**config.mk**
```make
export PLATFORM = ihp-sg13g2
export DESIGN_NAME = io_irq_hub
export DESIGN_NICKNAME = d
export VERILOG_FILES = /design/src/rtl/io_irq_hub.sv
export SDC_FILE = /design/constraint.sdc
export NUM_CORES = 1
export LEC_CHECK = 0
export ABC_AREA = 0
export BUFFER_PORTS_ARGS = -buffer_cell sg13g2_buf_2
export CORE_MARGIN = 20
export CORE_UTILIZATION = 42
export DETAILED_ROUTE_END_ITERATION = 10
export MAX_ROUTING_LAYER = Metal4
export PLACE_DENSITY = 0.82
export SYNTH_ARGS = -nofsm -noshare
export SYNTH_HDL_FRONTEND = slang
export SYNTH_SLANG_ARGS = --single-unit
```
**constraint.sdc**
```tcl
create_clock -name clock -period 1.25 [get_ports clock]
set_input_delay 0.25 -clock clock [delete_from_list [all_inputs] [get_ports clock]]
set_output_delay 0.25 -clock clock [all_outputs]
set_load 0.03 [all_outputs]
```
**src/rtl/io_irq_hub.sv**
```systemverilog
// Memory-mapped I/O hub: page-based device strobes, registered read mux,
// and an edge-latched interrupt controller with fixed or rotating priority.
module io_irq_hub #(
    parameter int unsigned CHANNELS    = 4,
    parameter logic [3:0]  BASE_PAGE   = 4'h8,
    parameter bit          ROUND_ROBIN = 1'b0
) (
    input  logic                     clock,
    input  logic                     reset,
    input  logic [15:0]              cpu_waddr,
    input  logic [15:0]              cpu_wdata,
    input  logic                     cpu_wenable,
    input  logic [15:0]              cpu_raddr,
    output logic [15:0]              cpu_rdata,
    output logic                     cpu_irq,
    input  logic                     cpu_irq_ack,
    output logic [2:0]               irq_vector,
    output logic [15:0]              dev_waddr,
    output logic [15:0]              dev_wdata,
    output logic [CHANNELS-1:0]      dev_wenable,
    output logic [15:0]              dev_raddr,
    input  logic [16*CHANNELS-1:0]   dev_rdata,
    input  logic [CHANNELS-1:0]      dev_irq
);

    typedef enum logic {IDLE, SERVICE} state_t;

    state_t              state_q, state_d;
    logic [CHANNELS-1:0] mask_q, mask_d;
    logic [CHANNELS-1:0] pending_q, pending_d;
    logic [CHANNELS-1:0] sync1_q, sync2_q, prev_q;
    logic [CHANNELS-1:0] rise, req, w1c, ack_clr;
    logic [2:0]          active_q, active_d;
    logic [2:0]          rr_q, rr_d;
    logic [2:0]          winner;
    logic                found;
    logic [15:0]         rdata_q, rdata_d;
    logic                hub_we;

    assign dev_waddr  = {4'h0, cpu_waddr[11:0]};
    assign dev_wdata  = cpu_wdata;
    assign dev_raddr  = {4'h0, cpu_raddr[11:0]};
    assign cpu_rdata  = rdata_q;
    assign irq_vector = active_q;
    // Decoded from state so an asynchronous reset drops the request at once.
    assign cpu_irq    = (state_q == SERVICE);

    assign hub_we = cpu_wenable && (cpu_waddr[15:12] == 4'hF);
    assign rise   = sync2_q & ~prev_q;
    assign req    = pending_q & mask_q;

    always_comb begin
        dev_wenable = '0;
        for (int unsigned i = 0; i < CHANNELS; i++) begin
            if (32'(cpu_waddr[15:12]) == 32'(BASE_PAGE) + i)
                dev_wenable[i] = cpu_wenable;
        end
    end

    // Two passes give a circular search beginning at the rotation pointer.
    always_comb begin
        int unsigned start;
        start  = ROUND_ROBIN ? 32'(rr_q) : 0;
        winner = '0;
        found  = 1'b0;
        for (int unsigned j = 0; j < CHANNELS; j++) begin
            if (!found && req[j] && j >= start) begin
                found  = 1'b1;
                winner = 3'(j);
            end
        end
        for (int unsigned j = 0; j < CHANNELS; j++) begin
            if (!found && req[j]) begin
                found  = 1'b1;
                winner = 3'(j);
            end
        end
    end

    always_comb begin
        state_d  = state_q;
        active_d = active_q;
        rr_d     = rr_q;
        ack_clr  = '0;
        case (state_q)
            IDLE: begin
                if (found) begin
                    state_d  = SERVICE;
                    active_d = winner;
                    rr_d     = (32'(winner) == CHANNELS - 1) ? 3'd0 : winner + 3'd1;
                end
            end
            SERVICE: begin
                if (cpu_irq_ack) begin
                    state_d = IDLE;
                    for (int unsigned i = 0; i < CHANNELS; i++) begin
                        if (32'(active_q) == i)
                            ack_clr[i] = 1'b1;
                    end
                end
            end
            default: state_d = IDLE;
        endcase
    end

    always_comb begin
        mask_d = mask_q;
        w1c    = '0;
        if (hub_we && cpu_waddr[11:0] == 12'h000)
            mask_d = cpu_wdata[CHANNELS-1:0];
        if (hub_we && cpu_waddr[11:0] == 12'h001)
            w1c = cpu_wdata[CHANNELS-1:0];
        // A fresh edge outranks any clear landing in the same cycle.
        pending_d = (pending_q & ~(w1c | ack_clr)) | rise;
    end

    always_comb begin
        rdata_d = '0;
        if (cpu_raddr[15:12] == 4'hF) begin
            case (cpu_raddr[11:0])
                12'h000: rdata_d[CHANNELS-1:0] = mask_q;
                12'h001: rdata_d[CHANNELS-1:0] = pending_q;
                12'h002: rdata_d = {state_q == SERVICE, 12'h000, active_q};
                default: rdata_d = '0;
            endcase
        end else begin
            for (int unsigned i = 0; i < CHANNELS; i++) begin
                if (32'(cpu_raddr[15:12]) == 32'(BASE_PAGE) + i)
                    rdata_d = dev_rdata[16*i +: 16];
            end
        end
    end

    always_ff @(posedge clock or negedge reset) begin
        if (!reset) begin
            state_q   <= IDLE;
            mask_q    <= '1;
            pending_q <= '0;
            sync1_q   <= '0;
            sync2_q   <= '0;
            prev_q    <= '0;
            active_q  <= '0;
            rr_q      <= '0;
            rdata_q   <= '0;
        end else begin
            state_q   <= state_d;
            mask_q    <= mask_d;
            pending_q <= pending_d;
            sync1_q   <= dev_irq;
            sync2_q   <= sync1_q;
            prev_q    <= sync2_q;
            active_q  <= active_d;
            rr_q      <= rr_d;
            rdata_q   <= rdata_d;
        end
    end

endmodule

```
==> results of run 1 <==
-- state kept, by name, summed over array words and instances, names as in the netlist --
| name | flops |
|---|---|
| pending_q | 4 |
| cpu_irq | 1 |
| mask_q | 4 |
| prev_q | 4 |
| irq_vector | 2 |
| cpu_rdata | 16 |
| sync1_q | 4 |
| sync2_q | 4 |
-- routing by layer --
layer	track usage	vias to the layer above	wire length, µm
Metal1	-	1013	-
Metal2	0.239	873	7420
Metal3	0.0958	44	3620
Metal4	0.00231	0	291
Metal5	-	-	0
-- worst max path at each step --
stage             startpoint  slack, ns  cells after the start                     end
5_1_grt         cpu_waddr[2]       0.24                      6  pending_q[1]$_DFF_PN0_
2_1_floorplan   cpu_waddr[2]       0.17                      5   mask_q[0]$_DFFE_PN1P_
3_5_place_dp    cpu_waddr[2]       0.11                      6  pending_q[1]$_DFF_PN0_
6_report       cpu_waddr[14]       0.31                      4          dev_wenable[0]
3_3_place_gp    cpu_waddr[2]       0.14                      5   mask_q[0]$_DFFE_PN1P_
4_1_cts        cpu_waddr[14]       0.31                      4          dev_wenable[0]
-- worst reg2reg max path: cells and delay by family (launching register included) --
family             cells  stage delay [ns]
and+or+nand+nor        2             0.22
DFF                    1             0.21
muxes                  1             0.16
AOI/OAI and AO/OA      1             0.14
-- cells by family after synthesis --
group                  synth area share
and+or+nand+nor                   0.153
buffers and inverters             0.124
DFF                               0.488
AOI/OAI and AO/OA                0.0551
muxes                             0.179
other                           0.00185
-- cell usage after synthesis --
| cell | count | area share |
|---|---|---|
| buf_1 | 52 | 0.096 |
| dfrbpq_1 | 39 | 0.49 |
| mux4_1 | 16 | 0.16 |
| o21ai_1 | 16 | 0.037 |
| nand2_1 | 13 | 0.024 |
| and2_1 | 12 | 0.028 |
| inv_1 | 10 | 0.014 |
| nor3_1 | 9 | 0.021 |
| nand2b_1 | 8 | 0.019 |
| nor2_1 | 8 | 0.015 |
| nor2b_1 | 6 | 0.014 |
| mux2_1 | 5 | 0.023 |
| a21oi_1 | 4 | 0.0093 |
| buf_4 | 3 | 0.011 |
| nand4_1 | 3 | 0.0083 |
| a22oi_1 | 2 | 0.0055 |
| nand3_1 | 2 | 0.0046 |
| nor4_1 | 2 | 0.0056 |
| a21o_1 | 1 | 0.0032 |
| and4_1 | 1 | 0.0037 |
| buf_2 | 1 | 0.0023 |
| nor4_2 | 1 | 0.0056 |
| or2_1 | 1 | 0.0023 |
| or3_1 | 1 | 0.0032 |
| tielo | 1 | 0.0019 |
-- per-stage QoR --
| step | setup slack, ns | total power [W] |
|---|---|---|
| floorplan | 0.170 | 0.00235 |
| global placement | 0.139 | 0.00258 |
| detailed placement | 0.108 | 0.00261 |
| CTS | 0.307 | 0.00312 |
| global route | 0.242 | 0.00322 |
| finish | 0.306 | 0.00311 |
-- report_power, final --
part	switching [W]	internal [W]	total [W]
clock network	0.000248	0.000266	0.000514
logic	0.000355	0.000320	0.000675
registers	0.0000743	0.00184	0.00192
-- layout make-up --
cell class	instances	area share
timing repair buffer	174	0.301
sequential	39	0.362
inverter	10	0.0103
clock inverter	1	0.00103
clock buffer	9	0.0248
tie	9	0.0124
multi-input combinational	111	0.288
==> impl_results.html, run 1 <==
<table>
<tr><th>Metric</th><th>Value</th></tr>
<tr><th colspan="2">Status</th></tr>
<tr><td>Outcome</td><td>finished, final reports clean</td></tr>
<tr><th colspan="2">Routing</th></tr>
<tr><td>Detailed-route wire length</td><td>11.3 mm</td></tr>
<tr><td># DRC</td><td>0</td></tr>
<tr><td>Detailed-routing iteration count for the pre-antenna-repair pass</td><td>4</td></tr>
<tr><td>Post-DR vias/cell</td><td>5.47</td></tr>
<tr><td>Total vias in the final route</td><td>1930</td></tr>
<tr><td>Initial detailed-routing violation count</td><td>139</td></tr>
<tr><td>ANT nets after route</td><td>0</td></tr>
<tr><td>Wire length per cell after detailed routing</td><td>32.1 µm</td></tr>
<tr><th colspan="2">Cells and area</th></tr>
<tr><td>Total area of multi-input combinational cells</td><td>0.00152 mm²</td></tr>
<tr><td>Commonest cells after routing, fill and taps aside</td><td>162 x buf_2, 39 x dfrbpq_1, 16 x mux4_1, 16 x o21ai_1, 13 x nand2_1</td></tr>
<tr><td>Final Core Density</td><td>0.605</td></tr>
<tr><td>Number of non-filler instances in the completed layout</td><td>353</td></tr>
<tr><td>Fraction of final layout cells with drive strength greater than 1</td><td>0.496</td></tr>
<tr><td>Final non-filler cell area</td><td>0.00527 mm²</td></tr>
<tr><td>Antenna diode count</td><td>0</td></tr>
<tr><td>Leading cell type in the layout, fill and taps excluded</td><td>buf_2</td></tr>
<tr><td>Count of nets after finishing</td><td>474</td></tr>
<tr><td>Fillers</td><td>458</td></tr>
<tr><td>Area growth, synth to finish</td><td>34.5%</td></tr>
<tr><td>Storage cell area</td><td>0.00191 mm²</td></tr>
<tr><th colspan="2">Placed design</th></tr>
<tr><td>Number of cells in the design after placement</td><td>343</td></tr>
<tr><td>Routability Congestion</td><td>0.658</td></tr>
<tr><td>Port Buffers</td><td>158</td></tr>
<tr><td>Area after DPL</td><td>0.00513 mm²</td></tr>
<tr><td>HPWL after DPL</td><td>10.1 mm</td></tr>
<tr><th colspan="2">STA</th></tr>
<tr><td>Worst hold slack after final layout</td><td>0.120 ns</td></tr>
<tr><td>Transition time at the pin with the least slew margin</td><td>0.293 ns</td></tr>
<tr><td>Number of endpoints failing setup at the final stage</td><td>0</td></tr>
<tr><td>Total negative slack</td><td>0 ns</td></tr>
<tr><td>Hold Fails Final Rpt</td><td>0</td></tr>
<tr><td>Crit share post-route</td><td>0.755</td></tr>
<tr><td>Pins Over Slew Limit</td><td>0</td></tr>
<tr><td>Setup repair after global routing missed its margin</td><td>no</td></tr>
<tr><td>Setup skew after layout</td><td>0.00407 ns</td></tr>
<tr><td>Normalized max-slew margin</td><td>0.883</td></tr>
<tr><td>Final critical path time including I/O delays and setup</td><td>0.944 ns</td></tr>
<tr><td>Peak clock frequency supported by timing</td><td>1060 MHz</td></tr>
<tr><td>Max-fanout violation count</td><td>0</td></tr>
<tr><th colspan="2">Power</th></tr>
<tr><td>Leakage power total</td><td>252 nW</td></tr>
<tr><td>Power density over cell area</td><td>589 mW/mm²</td></tr>
<tr><td>Maximum resistive drop on vdd</td><td>0.00753 V</td></tr>
<tr><th colspan="2">Die</th></tr>
<tr><td>Area of the core</td><td>0.00871 mm²</td></tr>
<tr><td>Well Taps</td><td>0</td></tr>
<tr><td>Die span in x</td><td>137 µm</td></tr>
<tr><td>Y dimension of the die</td><td>137 µm</td></tr>
<tr><td>Initial cell density of the core</td><td>0.450</td></tr>
<tr><td>Area enclosed by the die boundary</td><td>0.0187 mm²</td></tr>
<tr><td>Cell row count</td><td>24</td></tr>
<tr><td>Number of primary I/O pins</td><td>192</td></tr>
<tr><th colspan="2">Global routing</th></tr>
<tr><td>Total routing resource utilization after global routing</td><td>0.111</td></tr>
<tr><td>Largest net degree at the start of global routing</td><td>9</td></tr>
<tr><td>Global-route wire length before repair</td><td>15.2 mm</td></tr>
<tr><td>Initial antenna violation count</td><td>0</td></tr>
<tr><td>Overflow left after global routing</td><td>0</td></tr>
<tr><td>Vias in the first global route</td><td>1976</td></tr>
<tr><th colspan="2">Min path</th></tr>
<tr><td>Destination of the worst hold path</td><td>sync1_q[3]$_DFF_PN0_</td></tr>
<tr><td>Path category of the worst min-delay check</td><td>input pin to register</td></tr>
<tr><td>Worst hold stages</td><td>1</td></tr>
<tr><td>Hold Crit Start</td><td>dev_irq[3]</td></tr>
<tr><th colspan="2">Worst setup path</th></tr>
<tr><td>Register-to-register path setup slack</td><td>0.41 ns</td></tr>
<tr><td>Max FO, Critical Path</td><td>4</td></tr>
<tr><td>Critical-path cell list</td><td>buf_2 -&gt; nand2b_1 -&gt; nor3_1 -&gt; buf_2</td></tr>
<tr><td>Worst path most repeated cell</td><td>buf_2</td></tr>
<tr><td>Master of the slowest instance on the critical path</td><td>buf_2</td></tr>
<tr><td>Critical Path Source Type</td><td>input pin</td></tr>
<tr><td>Reg2Reg Launch Point</td><td>mask_q[2]$_DFFE_PN1P_</td></tr>
<tr><td>Data required time of the worst path</td><td>1.00 ns</td></tr>
<tr><td>Endpoint type of the worst setup path</td><td>output port</td></tr>
<tr><td>Number of buffers and inverters on the critical path</td><td>2</td></tr>
<tr><td>CP arrival</td><td>0.69 ns</td></tr>
<tr><td>Depth of the worst register-to-register path</td><td>4</td></tr>
<tr><td>CP Class</td><td>input pin to output port</td></tr>
<tr><td>Capture point of the worst reg-to-reg path</td><td>irq_vector[0]$_DFFE_PN0P_</td></tr>
<tr><td>Crit-path max cell delay</td><td>0.14 ns</td></tr>
<tr><td>Family of cells with the greatest summed delay on the critical path</td><td>simple AND/OR/NAND/NOR gates</td></tr>
<tr><th colspan="2">Yosys</th></tr>
<tr><td>Count of state elements after synthesis</td><td>39</td></tr>
<tr><td>Post-Synthesis Cells</td><td>217</td></tr>
<tr><td>Per-instance average area after synthesis</td><td>18.1 µm²</td></tr>
<tr><td>Post-synthesis sequential area ratio</td><td>0.488</td></tr>
<tr><td>Post-synthesis instance area</td><td>0.00392 mm²</td></tr>
<tr><td>Yosys warns</td><td>1</td></tr>
<tr><td>Post-synth cell types</td><td>25</td></tr>
<tr><th colspan="2">Clock tree</th></tr>
<tr><td># resized after CTS</td><td>0</td></tr>
<tr><td>Max Buffers Root-to-Sink</td><td>2</td></tr>
<tr><td>Clock tree from TritonCTS</td><td>built</td></tr>
<tr><td>CTS hold repair buffers</td><td>0</td></tr>
<tr><td>Post-CTS setup-driven buffer insertion count</td><td>0</td></tr>
<tr><td>Sinks on the clock net</td><td>39</td></tr>
<tr><td>Reg clk slew, reported paths</td><td>0.04 ns</td></tr>
<tr><td>Number of buffers created by CTS</td><td>9</td></tr>
<tr><td>Depth of the CTS H-tree</td><td>3</td></tr>
<tr><td>Master cell of the clock root buffer</td><td>buf_4</td></tr>
<tr><td>Clock latency on the worst-skew pair</td><td>0.22 ns</td></tr>
<tr><th colspan="2">Run</th></tr>
<tr><td>Max-capacitance violation count</td><td>0</td></tr>
</table>
Note: power is estimated with default switching activity, not from simulation.
==> run 2, diff against run 1 <==
==> constraint.sdc (replaced) <==
create_clock -name clock -period 0.9 [get_ports clock]
set_input_delay 0.18 -clock clock [delete_from_list [all_inputs] [get_ports clock]]
set_output_delay 0.18 -clock clock [all_outputs]
set_load 0.03 [all_outputs]
==> run 2 against run 1 <==
Register-to-register slack worse by 0.31 ns. Clock-buffer cell count did not move. Final area grew 4.6%. Sequential power rose by 39%. Largest cell class unchanged. Critical path type unchanged. Utilization rose by 2.8 points. Largest power group unchanged. Total power grew 40%. Non-clock buffer count up 24. Sequential cell count is the same.
==> impl_results.html, run 2 (same netlist as run 1, synthesis figures left out) <==
<table>
<tr><th>Metric</th><th>Value</th></tr>
<tr><th colspan="2">Status</th></tr>
<tr><td>Outcome</td><td>finished, final reports clean</td></tr>
<tr><th colspan="2">Power</th></tr>
<tr><td>Power density over cell area</td><td>790 mW/mm² (+34%)</td></tr>
<tr><td>Maximum resistive drop on vdd</td><td>0.00410 V (-46%)</td></tr>
<tr><td>Leakage power total</td><td>241 nW (-4.5%)</td></tr>
<tr><th colspan="2">Worst setup path</th></tr>
<tr><td>Critical Path Source Type</td><td>input pin</td></tr>
<tr><td>Endpoint type of the worst setup path</td><td>output port</td></tr>
<tr><td>CP arrival</td><td>0.68 ns (about the same)</td></tr>
<tr><td>Master of the slowest instance on the critical path</td><td>buf_2</td></tr>
<tr><td>Crit-path max cell delay</td><td>0.15 ns (about the same)</td></tr>
<tr><td>Family of cells with the greatest summed delay on the critical path</td><td>buffers and inverters</td></tr>
<tr><td>Worst path most repeated cell</td><td>buf_2</td></tr>
<tr><td>CP Class</td><td>input pin to output port</td></tr>
<tr><td>Data required time of the worst path</td><td>0.72 ns (-0.28 ns)</td></tr>
<tr><td>Number of buffers and inverters on the critical path</td><td>3 (+1)</td></tr>
<tr><td>Max FO, Critical Path</td><td>2 (-2)</td></tr>
<tr><td>Critical-path cell list</td><td>buf_2 -&gt; buf_1 -&gt; nand2b_1 -&gt; nor3_1 -&gt; buf_2</td></tr>
<tr><th colspan="2">STA</th></tr>
<tr><td>Normalized max-slew margin</td><td>0.920 (+0.0371)</td></tr>
<tr><td>Final critical path time including I/O delays and setup</td><td>0.856 ns</td></tr>
<tr><td>PnR worst setup slack</td><td>0.0436 ns (-0.263 ns)</td></tr>
<tr><td>Transition time at the pin with the least slew margin</td><td>0.200 ns (-0.0929 ns)</td></tr>
<tr><td>Max-fanout violation count</td><td>0 (unchanged)</td></tr>
<tr><td>Crit share post-route</td><td>0.952</td></tr>
<tr><td>Pins Over Slew Limit</td><td>0 (unchanged)</td></tr>
<tr><td>Setup skew after layout</td><td>0.00758 ns (+0.00350 ns)</td></tr>
<tr><td>Peak clock frequency supported by timing</td><td>1170 MHz</td></tr>
<tr><td>Hold Fails Final Rpt</td><td>0 (unchanged)</td></tr>
<tr><td>Setup repair after global routing missed its margin</td><td>no</td></tr>
<tr><td>Number of endpoints failing setup at the final stage</td><td>0 (unchanged)</td></tr>
<tr><th colspan="2">Cells and area</th></tr>
<tr><td>Area growth, synth to finish</td><td>40.7%</td></tr>
<tr><td>Flip-flop count of the largest register after layout</td><td>16 (unchanged)</td></tr>
<tr><td>Leading cell type in the layout, fill and taps excluded</td><td>buf_2</td></tr>
<tr><td>Count of nets after finishing</td><td>498 (+5.1%)</td></tr>
<tr><td>Final Core Density</td><td>0.633 (+0.0281)</td></tr>
<tr><td>Fraction of final layout cells with drive strength greater than 1</td><td>0.467 (-0.0289)</td></tr>
<tr><td>Antenna diode count</td><td>0 (unchanged)</td></tr>
<tr><td>Fillers</td><td>442 (-3.5%)</td></tr>
<tr><td>Commonest cells after routing, fill and taps aside</td><td>161 x buf_2, 39 x dfrbpq_1, 32 x buf_1</td></tr>
<tr><th colspan="2">Die</th></tr>
<tr><td>Number of primary I/O pins</td><td>192 (unchanged)</td></tr>
<tr><td>Area of the core</td><td>0.00871 mm² (unchanged)</td></tr>
<tr><td>Area enclosed by the die boundary</td><td>0.0187 mm² (unchanged)</td></tr>
<tr><td>Die span in x</td><td>137 µm (unchanged)</td></tr>
<tr><td>Y dimension of the die</td><td>137 µm (unchanged)</td></tr>
<tr><td>Initial cell density of the core</td><td>0.450 (unchanged)</td></tr>
<tr><td>Cell row count</td><td>24 (unchanged)</td></tr>
<tr><td>Well Taps</td><td>0 (unchanged)</td></tr>
<tr><th colspan="2">Routing</th></tr>
<tr><td>Detailed-route wire length</td><td>11.4 mm (+0.69%)</td></tr>
<tr><td>Metal4 wirelength from detailed routing</td><td>238 µm (-18%)</td></tr>
<tr><td>Initial detailed-routing violation count</td><td>139 (unchanged)</td></tr>
<tr><td>Detailed-routing iteration count for the pre-antenna-repair pass</td><td>5 (+1)</td></tr>
<tr><td>Highest Signal Layer</td><td>Metal4</td></tr>
<tr><td>Routed Metal3 length</td><td>3.48 mm (-3.8%)</td></tr>
<tr><td>Total vias in the final route</td><td>2029 (+5.1%)</td></tr>
<tr><td># DRC</td><td>0 (unchanged)</td></tr>
<tr><td>Post-DR vias/cell</td><td>5.38 (-1.6%)</td></tr>
<tr><td>ANT nets after route</td><td>0 (unchanged)</td></tr>
<tr><td>Metal2 wire length</td><td>7.69 mm (+3.6%)</td></tr>
<tr><td>Wire length per cell after detailed routing</td><td>30.3 µm (-5.7%)</td></tr>
<tr><th colspan="2">Global routing</th></tr>
<tr><td>Vias in the first global route</td><td>2089 (+5.7%)</td></tr>
<tr><td>Largest net degree at the start of global routing</td><td>9 (unchanged)</td></tr>
<tr><td>Initial antenna violation count</td><td>0 (unchanged)</td></tr>
<tr><td>Global-route wire length before repair</td><td>15.8 mm (+3.6%)</td></tr>
<tr><td>Total routing resource utilization after global routing</td><td>0.116 (+0.00472)</td></tr>
<tr><td>Overflow left after global routing</td><td>0 (unchanged)</td></tr>
<tr><th colspan="2">Clock tree</th></tr>
<tr><td># resized after CTS</td><td>0 (unchanged)</td></tr>
<tr><td>Sinks on the clock net</td><td>39 (unchanged)</td></tr>
<tr><td>Post-CTS setup-driven buffer insertion count</td><td>0 (unchanged)</td></tr>
<tr><td>Clock tree from TritonCTS</td><td>built</td></tr>
<tr><td>Master cell of the clock root buffer</td><td>buf_4</td></tr>
<tr><td>Max Buffers Root-to-Sink</td><td>2 (unchanged)</td></tr>
<tr><td>Reg clk slew, reported paths</td><td>0.04 ns (about the same)</td></tr>
<tr><td>Number of buffers created by CTS</td><td>9 (unchanged)</td></tr>
<tr><td>CTS hold repair buffers</td><td>0 (unchanged)</td></tr>
<tr><td>Clock latency on the worst-skew pair</td><td>0.23 ns (about the same)</td></tr>
<tr><td>Depth of the CTS H-tree</td><td>3 (unchanged)</td></tr>
<tr><th colspan="2">Min path</th></tr>
<tr><td>Path category of the worst min-delay check</td><td>input pin to register</td></tr>
<tr><th colspan="2">Placed design</th></tr>
<tr><td>Routability Congestion</td><td>0.615 (-6.4%)</td></tr>
<tr><td>Port Buffers</td><td>158 (unchanged)</td></tr>
<tr><td>HPWL after DPL</td><td>10.0 mm (-1.1%)</td></tr>
<tr><td>Pre-CTS setup slack</td><td>-0.148 ns (-0.255 ns)</td></tr>
<tr><th colspan="2">Run</th></tr>
<tr><td>Max-capacitance violation count</td><td>0 (unchanged)</td></tr>
</table>
-- run 2: changes by cell type in the layout (fill, tap and decap cells not counted) --
cell    previous run  this run
buf_4             11         9
buf_1              9        32
buf_2            162       161
buf_16             0         1
buf_8              1         4
-- run 2: final timing paths --
path | from | endpoint | slack [ns] | cells after the start
worst max register to register | mask_q[2]$_DFFE_PN1P_ | irq_vector[0]$_DFFE_PN0P_ | 0.10 | 4
min in group asynchronous | reset | cpu_rdata[4]$_DFF_PN0_ | 0.32 | 2
worst min register to register | sync1_q[0]$_DFF_PN0_ | sync2_q[0]$_DFF_PN0_ | 0.19 | 0
max in group asynchronous | reset | pending_q[1]$_DFF_PN0_ | 0.44 | 2
worst min-delay path | dev_irq[0] | sync1_q[0]$_DFF_PN0_ | 0.04 | 1
worst max-delay path | cpu_waddr[12] | dev_wenable[0] | 0.04 | 5
-- run 2: cell type report --
class	instances	area, µm²	share of cell area
sequential	39	1910	0.346
clock buffer	9	131	0.0237
tie	9	65.3	0.0118
inverter	10	54.4	0.00987
multi-input combinational	111	1520	0.275
clock inverter	1	5.44	0.000987
timing repair buffer	198	1830	0.332
-- run 2: per-layer routing --
layer,GRT usage,vias up
Metal2,0.250,926
Metal5,-,-
Metal4,0.00359,0
Metal3,0.0983,48
Metal1,-,1055
-- run 2: stage by stage --
stage / cell area [µm²] / hold WS, ns / setup TNS, ns / std cells / power (W)
3_5_place_dp: 5380 / 0.184 / -1.43 / 367 / 0.00365
2_1_floorplan: 4000 / 0.184 / -0.356 / 225 / 0.00327
3_3_place_gp: 5380 / 0.184 / -1.02 / 367 / 0.00363
5_1_grt: 5520 / 0.0154 / 0 / 377 / 0.00454
4_1_cts: 5520 / 0.0327 / 0 / 377 / 0.00439
6_report: 5520 / 0.0445 / 0 / 377 / 0.00436
-- run 2: report_power, final --
group | switching [W] | internal [W]
registers | 0.0000991 | 0.00256
clock network | 0.000361 | 0.000369
logic | 0.000493 | 0.000473
==> run 3, diff against run 2 <==
==> constraint.sdc (replaced) <==
create_clock -name clock -period 0.8 [get_ports clock]
set_input_delay 0.16 -clock clock [delete_from_list [all_inputs] [get_ports clock]]
set_output_delay 0.16 -clock clock [all_outputs]
set_load 0.03 [all_outputs]
==> run 3 against run 2 <==
Routed wire length is 7.7% higher. Sequential share of layout area is 1.3 points lower. Critical endpoint is now irq_vector[0]$_DFFE_PN0P_. Non-clock buffer count is 3 higher. Register-to-register slack worse by 0.09 ns. Final area is 4.0% higher. Die area stayed put. Critical path depth is 1 lower. Total power is 17% higher. Global-route usage is 0.21 points higher. Setup slack worse by 0.034 ns. Largest power group unchanged.
==> impl_results.html, run 3 (same netlist as run 1, synthesis figures left out) <==
<table>
<tr><th>Metric</th><th>Value</th></tr>
<tr><th colspan="2">Power</th></tr>
<tr><td>Switching power</td><td>0.00115 W (+20%)</td></tr>
<tr><td>Switching Share</td><td>0.225 (+0.00621)</td></tr>
<tr><td>Portion of total power attributed to the clock network</td><td>0.164 (-0.004)</td></tr>
<tr><td>Flop pwr share</td><td>0.586 (-0.025)</td></tr>
<tr><td>Leakage power total</td><td>230 nW (-4.6%)</td></tr>
<tr><td>Post-route total power</td><td>0.00509 W (+17%)</td></tr>
<tr><td>Power density over cell area</td><td>888 mW/mm² (+12%)</td></tr>
<tr><td>Internal portion of total power</td><td>0.00395 W (+16%)</td></tr>
<tr><td>Maximum resistive drop on vdd</td><td>0.00688 V (+68%)</td></tr>
<tr><td>Combinational group share of total power</td><td>0.250 (+0.028)</td></tr>
<tr><th colspan="2">STA</th></tr>
<tr><td>Setup skew after layout</td><td>0.00360 ns (-0.00398 ns)</td></tr>
<tr><td>Peak clock frequency supported by timing</td><td>1260 MHz</td></tr>
<tr><td>Crit share post-route</td><td>0.988</td></tr>
<tr><td>Setup repair after global routing missed its margin</td><td>yes</td></tr>
<tr><td>Number of endpoints failing setup at the final stage</td><td>0 (unchanged)</td></tr>
<tr><td>Transition time at the pin with the least slew margin</td><td>0.164 ns (-0.0369 ns)</td></tr>
<tr><td>Pins Over Slew Limit</td><td>0 (unchanged)</td></tr>
<tr><td>Worst hold slack after final layout</td><td>0.0251 ns (-0.0194 ns)</td></tr>
<tr><td>PnR worst setup slack</td><td>0.00938 ns (-0.0342 ns)</td></tr>
<tr><td>Normalized max-slew margin</td><td>0.935 (+0.0147)</td></tr>
<tr><td>Hold Fails Final Rpt</td><td>0 (unchanged)</td></tr>
<tr><td>Max-fanout violation count</td><td>0 (unchanged)</td></tr>
<tr><td>Final critical path time including I/O delays and setup</td><td>0.791 ns</td></tr>
<tr><th colspan="2">Cells and area</th></tr>
<tr><td>Fillers</td><td>434 (-1.8%)</td></tr>
<tr><td>Storage cell area</td><td>0.00191 mm² (+0.19%)</td></tr>
<tr><td>Flip-flop count of the largest register after layout</td><td>16 (unchanged)</td></tr>
<tr><td>Leading cell type in the layout, fill and taps excluded</td><td>buf_2</td></tr>
<tr><td>Commonest cells after routing, fill and taps aside</td><td>162 x buf_2, 37 x dfrbpq_1, 27 x buf_1</td></tr>
<tr><td>Count of nets after finishing</td><td>501 (+0.60%)</td></tr>
<tr><td>Fraction of final layout cells with drive strength greater than 1</td><td>0.526 (+0.0595)</td></tr>
<tr><td>Antenna diode count</td><td>0 (unchanged)</td></tr>
<tr><td>Area growth, synth to finish</td><td>46.3%</td></tr>
<tr><td>Final non-filler cell area</td><td>0.00574 mm² (+4.0%)</td></tr>
<tr><td>Total area of multi-input combinational cells</td><td>0.00160 mm² (+5.7%)</td></tr>
<tr><td>Final Core Density</td><td>0.659 (+0.0252)</td></tr>
<tr><th colspan="2">Placed design</th></tr>
<tr><td>Routability Congestion</td><td>0.672 (+9.3%)</td></tr>
<tr><td>HPWL after DPL</td><td>10.5 mm (+4.9%)</td></tr>
<tr><td>Pre-CTS setup slack</td><td>-0.228 ns (-0.0805 ns)</td></tr>
<tr><td>Port Buffers</td><td>158 (unchanged)</td></tr>
<tr><td>Area after DPL</td><td>0.00537 mm² (-0.20%)</td></tr>
<tr><th colspan="2">Min path</th></tr>
<tr><td>Path category of the worst min-delay check</td><td>input pin to register</td></tr>
<tr><td>Hold Crit Start</td><td>dev_irq[1]</td></tr>
<tr><td>Worst hold stages</td><td>1 (unchanged)</td></tr>
<tr><td>Destination of the worst hold path</td><td>sync1_q[1]$_DFF_PN0_</td></tr>
<tr><th colspan="2">Routing</th></tr>
<tr><td>Detailed-routing iteration count for the pre-antenna-repair pass</td><td>4 (-1)</td></tr>
<tr><td># DRC</td><td>0 (unchanged)</td></tr>
<tr><td>Routed Metal3 length</td><td>3.55 mm (+2.0%)</td></tr>
<tr><td>Detailed-route wire length</td><td>12.3 mm (+7.7%)</td></tr>
<tr><td>Wire length per cell after detailed routing</td><td>32.3 µm (+6.8%)</td></tr>
<tr><td>Metal2 wire length</td><td>8.31 mm (+8.1%)</td></tr>
<tr><td>Initial detailed-routing violation count</td><td>168 (+21%)</td></tr>
<tr><td>Highest Signal Layer</td><td>Metal4</td></tr>
<tr><td>Post-DR vias/cell</td><td>5.54 (+2.9%)</td></tr>
<tr><td>Metal4 wirelength from detailed routing</td><td>427 µm (+79%)</td></tr>
<tr><td>ANT nets after route</td><td>0 (unchanged)</td></tr>
<tr><td>Total vias in the final route</td><td>2104 (+3.7%)</td></tr>
<tr><th colspan="2">Clock tree</th></tr>
<tr><td>Depth of the CTS H-tree</td><td>3 (unchanged)</td></tr>
<tr><td>Reg clk slew, reported paths</td><td>0.04 ns (about the same)</td></tr>
<tr><td>Master cell of the clock root buffer</td><td>buf_4</td></tr>
<tr><td>Clock latency on the worst-skew pair</td><td>0.22 ns (about the same)</td></tr>
<tr><td>Number of buffers created by CTS</td><td>9 (unchanged)</td></tr>
<tr><td>Clock tree from TritonCTS</td><td>built</td></tr>
<tr><td>Max Buffers Root-to-Sink</td><td>2 (unchanged)</td></tr>
<tr><td>Sinks on the clock net</td><td>39 (unchanged)</td></tr>
<tr><th colspan="2">Worst setup path</th></tr>
<tr><td>Critical Path Source Type</td><td>register</td></tr>
<tr><td>CP Class</td><td>register to register</td></tr>
<tr><td>Register-to-register path setup slack</td><td>0.009 ns (-0.09 ns)</td></tr>
<tr><td>Endpoint type of the worst setup path</td><td>register</td></tr>
<tr><td>Data required time of the worst path</td><td>0.90 ns (+0.18 ns)</td></tr>
<tr><td>Critical-path cell list</td><td>nor2b_1 -&gt; nor2_2 -&gt; a21o_1 -&gt; mux2_1</td></tr>
<tr><td>Master of the slowest instance on the critical path</td><td>dfrbpq_1</td></tr>
<tr><td>Reg2Reg Launch Point</td><td>pending_q[1]$_DFF_PN0_</td></tr>
<tr><td>CP arrival</td><td>0.89 ns (+0.21 ns)</td></tr>
<tr><td>Max FO, Critical Path</td><td>3 (+1)</td></tr>
<tr><td>Crit-path max cell delay</td><td>0.20 ns (+0.05 ns)</td></tr>
<tr><td>Depth of the worst register-to-register path</td><td>4 (unchanged)</td></tr>
<tr><td>Capture point of the worst reg-to-reg path</td><td>irq_vector[0]$_DFFE_PN0P_</td></tr>
<tr><th colspan="2">Die</th></tr>
<tr><td>Well Taps</td><td>0 (unchanged)</td></tr>
<tr><td>Die span in x</td><td>137 µm (unchanged)</td></tr>
<tr><td>Area of the core</td><td>0.00871 mm² (unchanged)</td></tr>
<tr><td>Area enclosed by the die boundary</td><td>0.0187 mm² (unchanged)</td></tr>
<tr><td>Cell row count</td><td>24 (unchanged)</td></tr>
<tr><td>Initial cell density of the core</td><td>0.450 (unchanged)</td></tr>
<tr><td>Number of primary I/O pins</td><td>192 (unchanged)</td></tr>
<tr><td>Y dimension of the die</td><td>137 µm (unchanged)</td></tr>
<tr><th colspan="2">Status</th></tr>
<tr><td>Outcome</td><td>finished, final reports clean</td></tr>
<tr><th colspan="2">Global routing</th></tr>
<tr><td>Vias in the first global route</td><td>2091 (+0.096%)</td></tr>
<tr><td>Overflow left after global routing</td><td>0 (unchanged)</td></tr>
<tr><td>Largest net degree at the start of global routing</td><td>9 (unchanged)</td></tr>
<tr><td>Initial antenna violation count</td><td>0 (unchanged)</td></tr>
<tr><td>Global-route wire length before repair</td><td>16.1 mm (+1.9%)</td></tr>
<tr><td>Total routing resource utilization after global routing</td><td>0.118 (+0.00209)</td></tr>
<tr><th colspan="2">Run</th></tr>
<tr><td>Max-capacitance violation count</td><td>0 (unchanged)</td></tr>
</table>
==> run 3: cell count changes in the layout (fill, tap and decap cells not counted), sizes merged <==
| cell | before | now |
|---|---|---|
| buf | 207 | 210 |
==> run 3: final cells by class <==
cell class | count | area share
clock buffers | 9 | 0.0228
clock inverters | 1 | 0.000949
inverters | 10 | 0.00949
multi-input cells | 111 | 0.280
flip-flops and latches | 39 | 0.334
tie cells | 9 | 0.0114
repair buffers | 201 | 0.342
==> run 3: how the worst max path moves through the flow <==
stage | cells past startpoint | endpoint | start | slack [ns]
after floorplan | 5 | mask_q[0]$_DFFE_PN1P_ | cpu_waddr[2] | -0.17
after global placement | 5 | cpu_rdata[3]$_DFF_PN0_ | cpu_raddr[11] | -0.21
after detailed placement | 5 | mask_q[3]$_DFFE_PN1P_ | cpu_waddr[2] | -0.23
after CTS | 5 | dev_wenable[0] | cpu_waddr[12] | -0.001
after global routing | 4 | irq_vector[0]$_DFFE_PN0P_ | mask_q[2]$_DFFE_PN1P_ | -0.02
final | 4 | irq_vector[0]$_DFFE_PN0P_ | pending_q[1]$_DFF_PN0_ | 0.009
==> run 3: power by group through the flow <==
stage / logic [W] / clock network (W) / registers, W
floorplan: 0.000597 / 0 / 0.00309
global placement: 0.00107 / 0 / 0.00301
detailed placement: 0.00110 / 0 / 0.00301
CTS: 0.00116 / 0.000847 / 0.00297
global route: 0.00135 / 0.000915 / 0.00300
finish: 0.00128 / 0.000835 / 0.00298
==> run 3: metrics by stage <==
| stage | instances | TNS, ns |
|---|---|---|
| floorplan | 225 | -0.774 |
| global placement | 368 | -2.32 |
| detailed placement | 368 | -2.80 |
| CTS | 380 | -0.00303 |
| global route | 380 | -0.109 |
| finish | 380 | 0 |
==> run 3: routing by layer <==
layer / vias up / GRT usage
Metal2: 951 / 0.262
Metal1: 1068 / -
Metal5: - / -
Metal3: 85 / 0.0931
Metal4: 0 / 0.00513
==> run 3: what timing repair did <==
| item | in CTS | in global routing |
|---|---|---|
| endpoints found under the setup margin | 2 | 19 |
| pin swaps | 0 | 7 |
| setup buffers | 2 | 1 |
| hold buffers | 0 | 0 |
| resized for setup | 4 | 28 |
==> run 3: worst max-delay path: cells and delay by family, from the launching register on <==
family             cells  cell delay (ns)
muxes                  1             0.14
and+or+nand+nor        2             0.21
AOI/OAI and AO/OA      1             0.13
DFF                    1             0.20
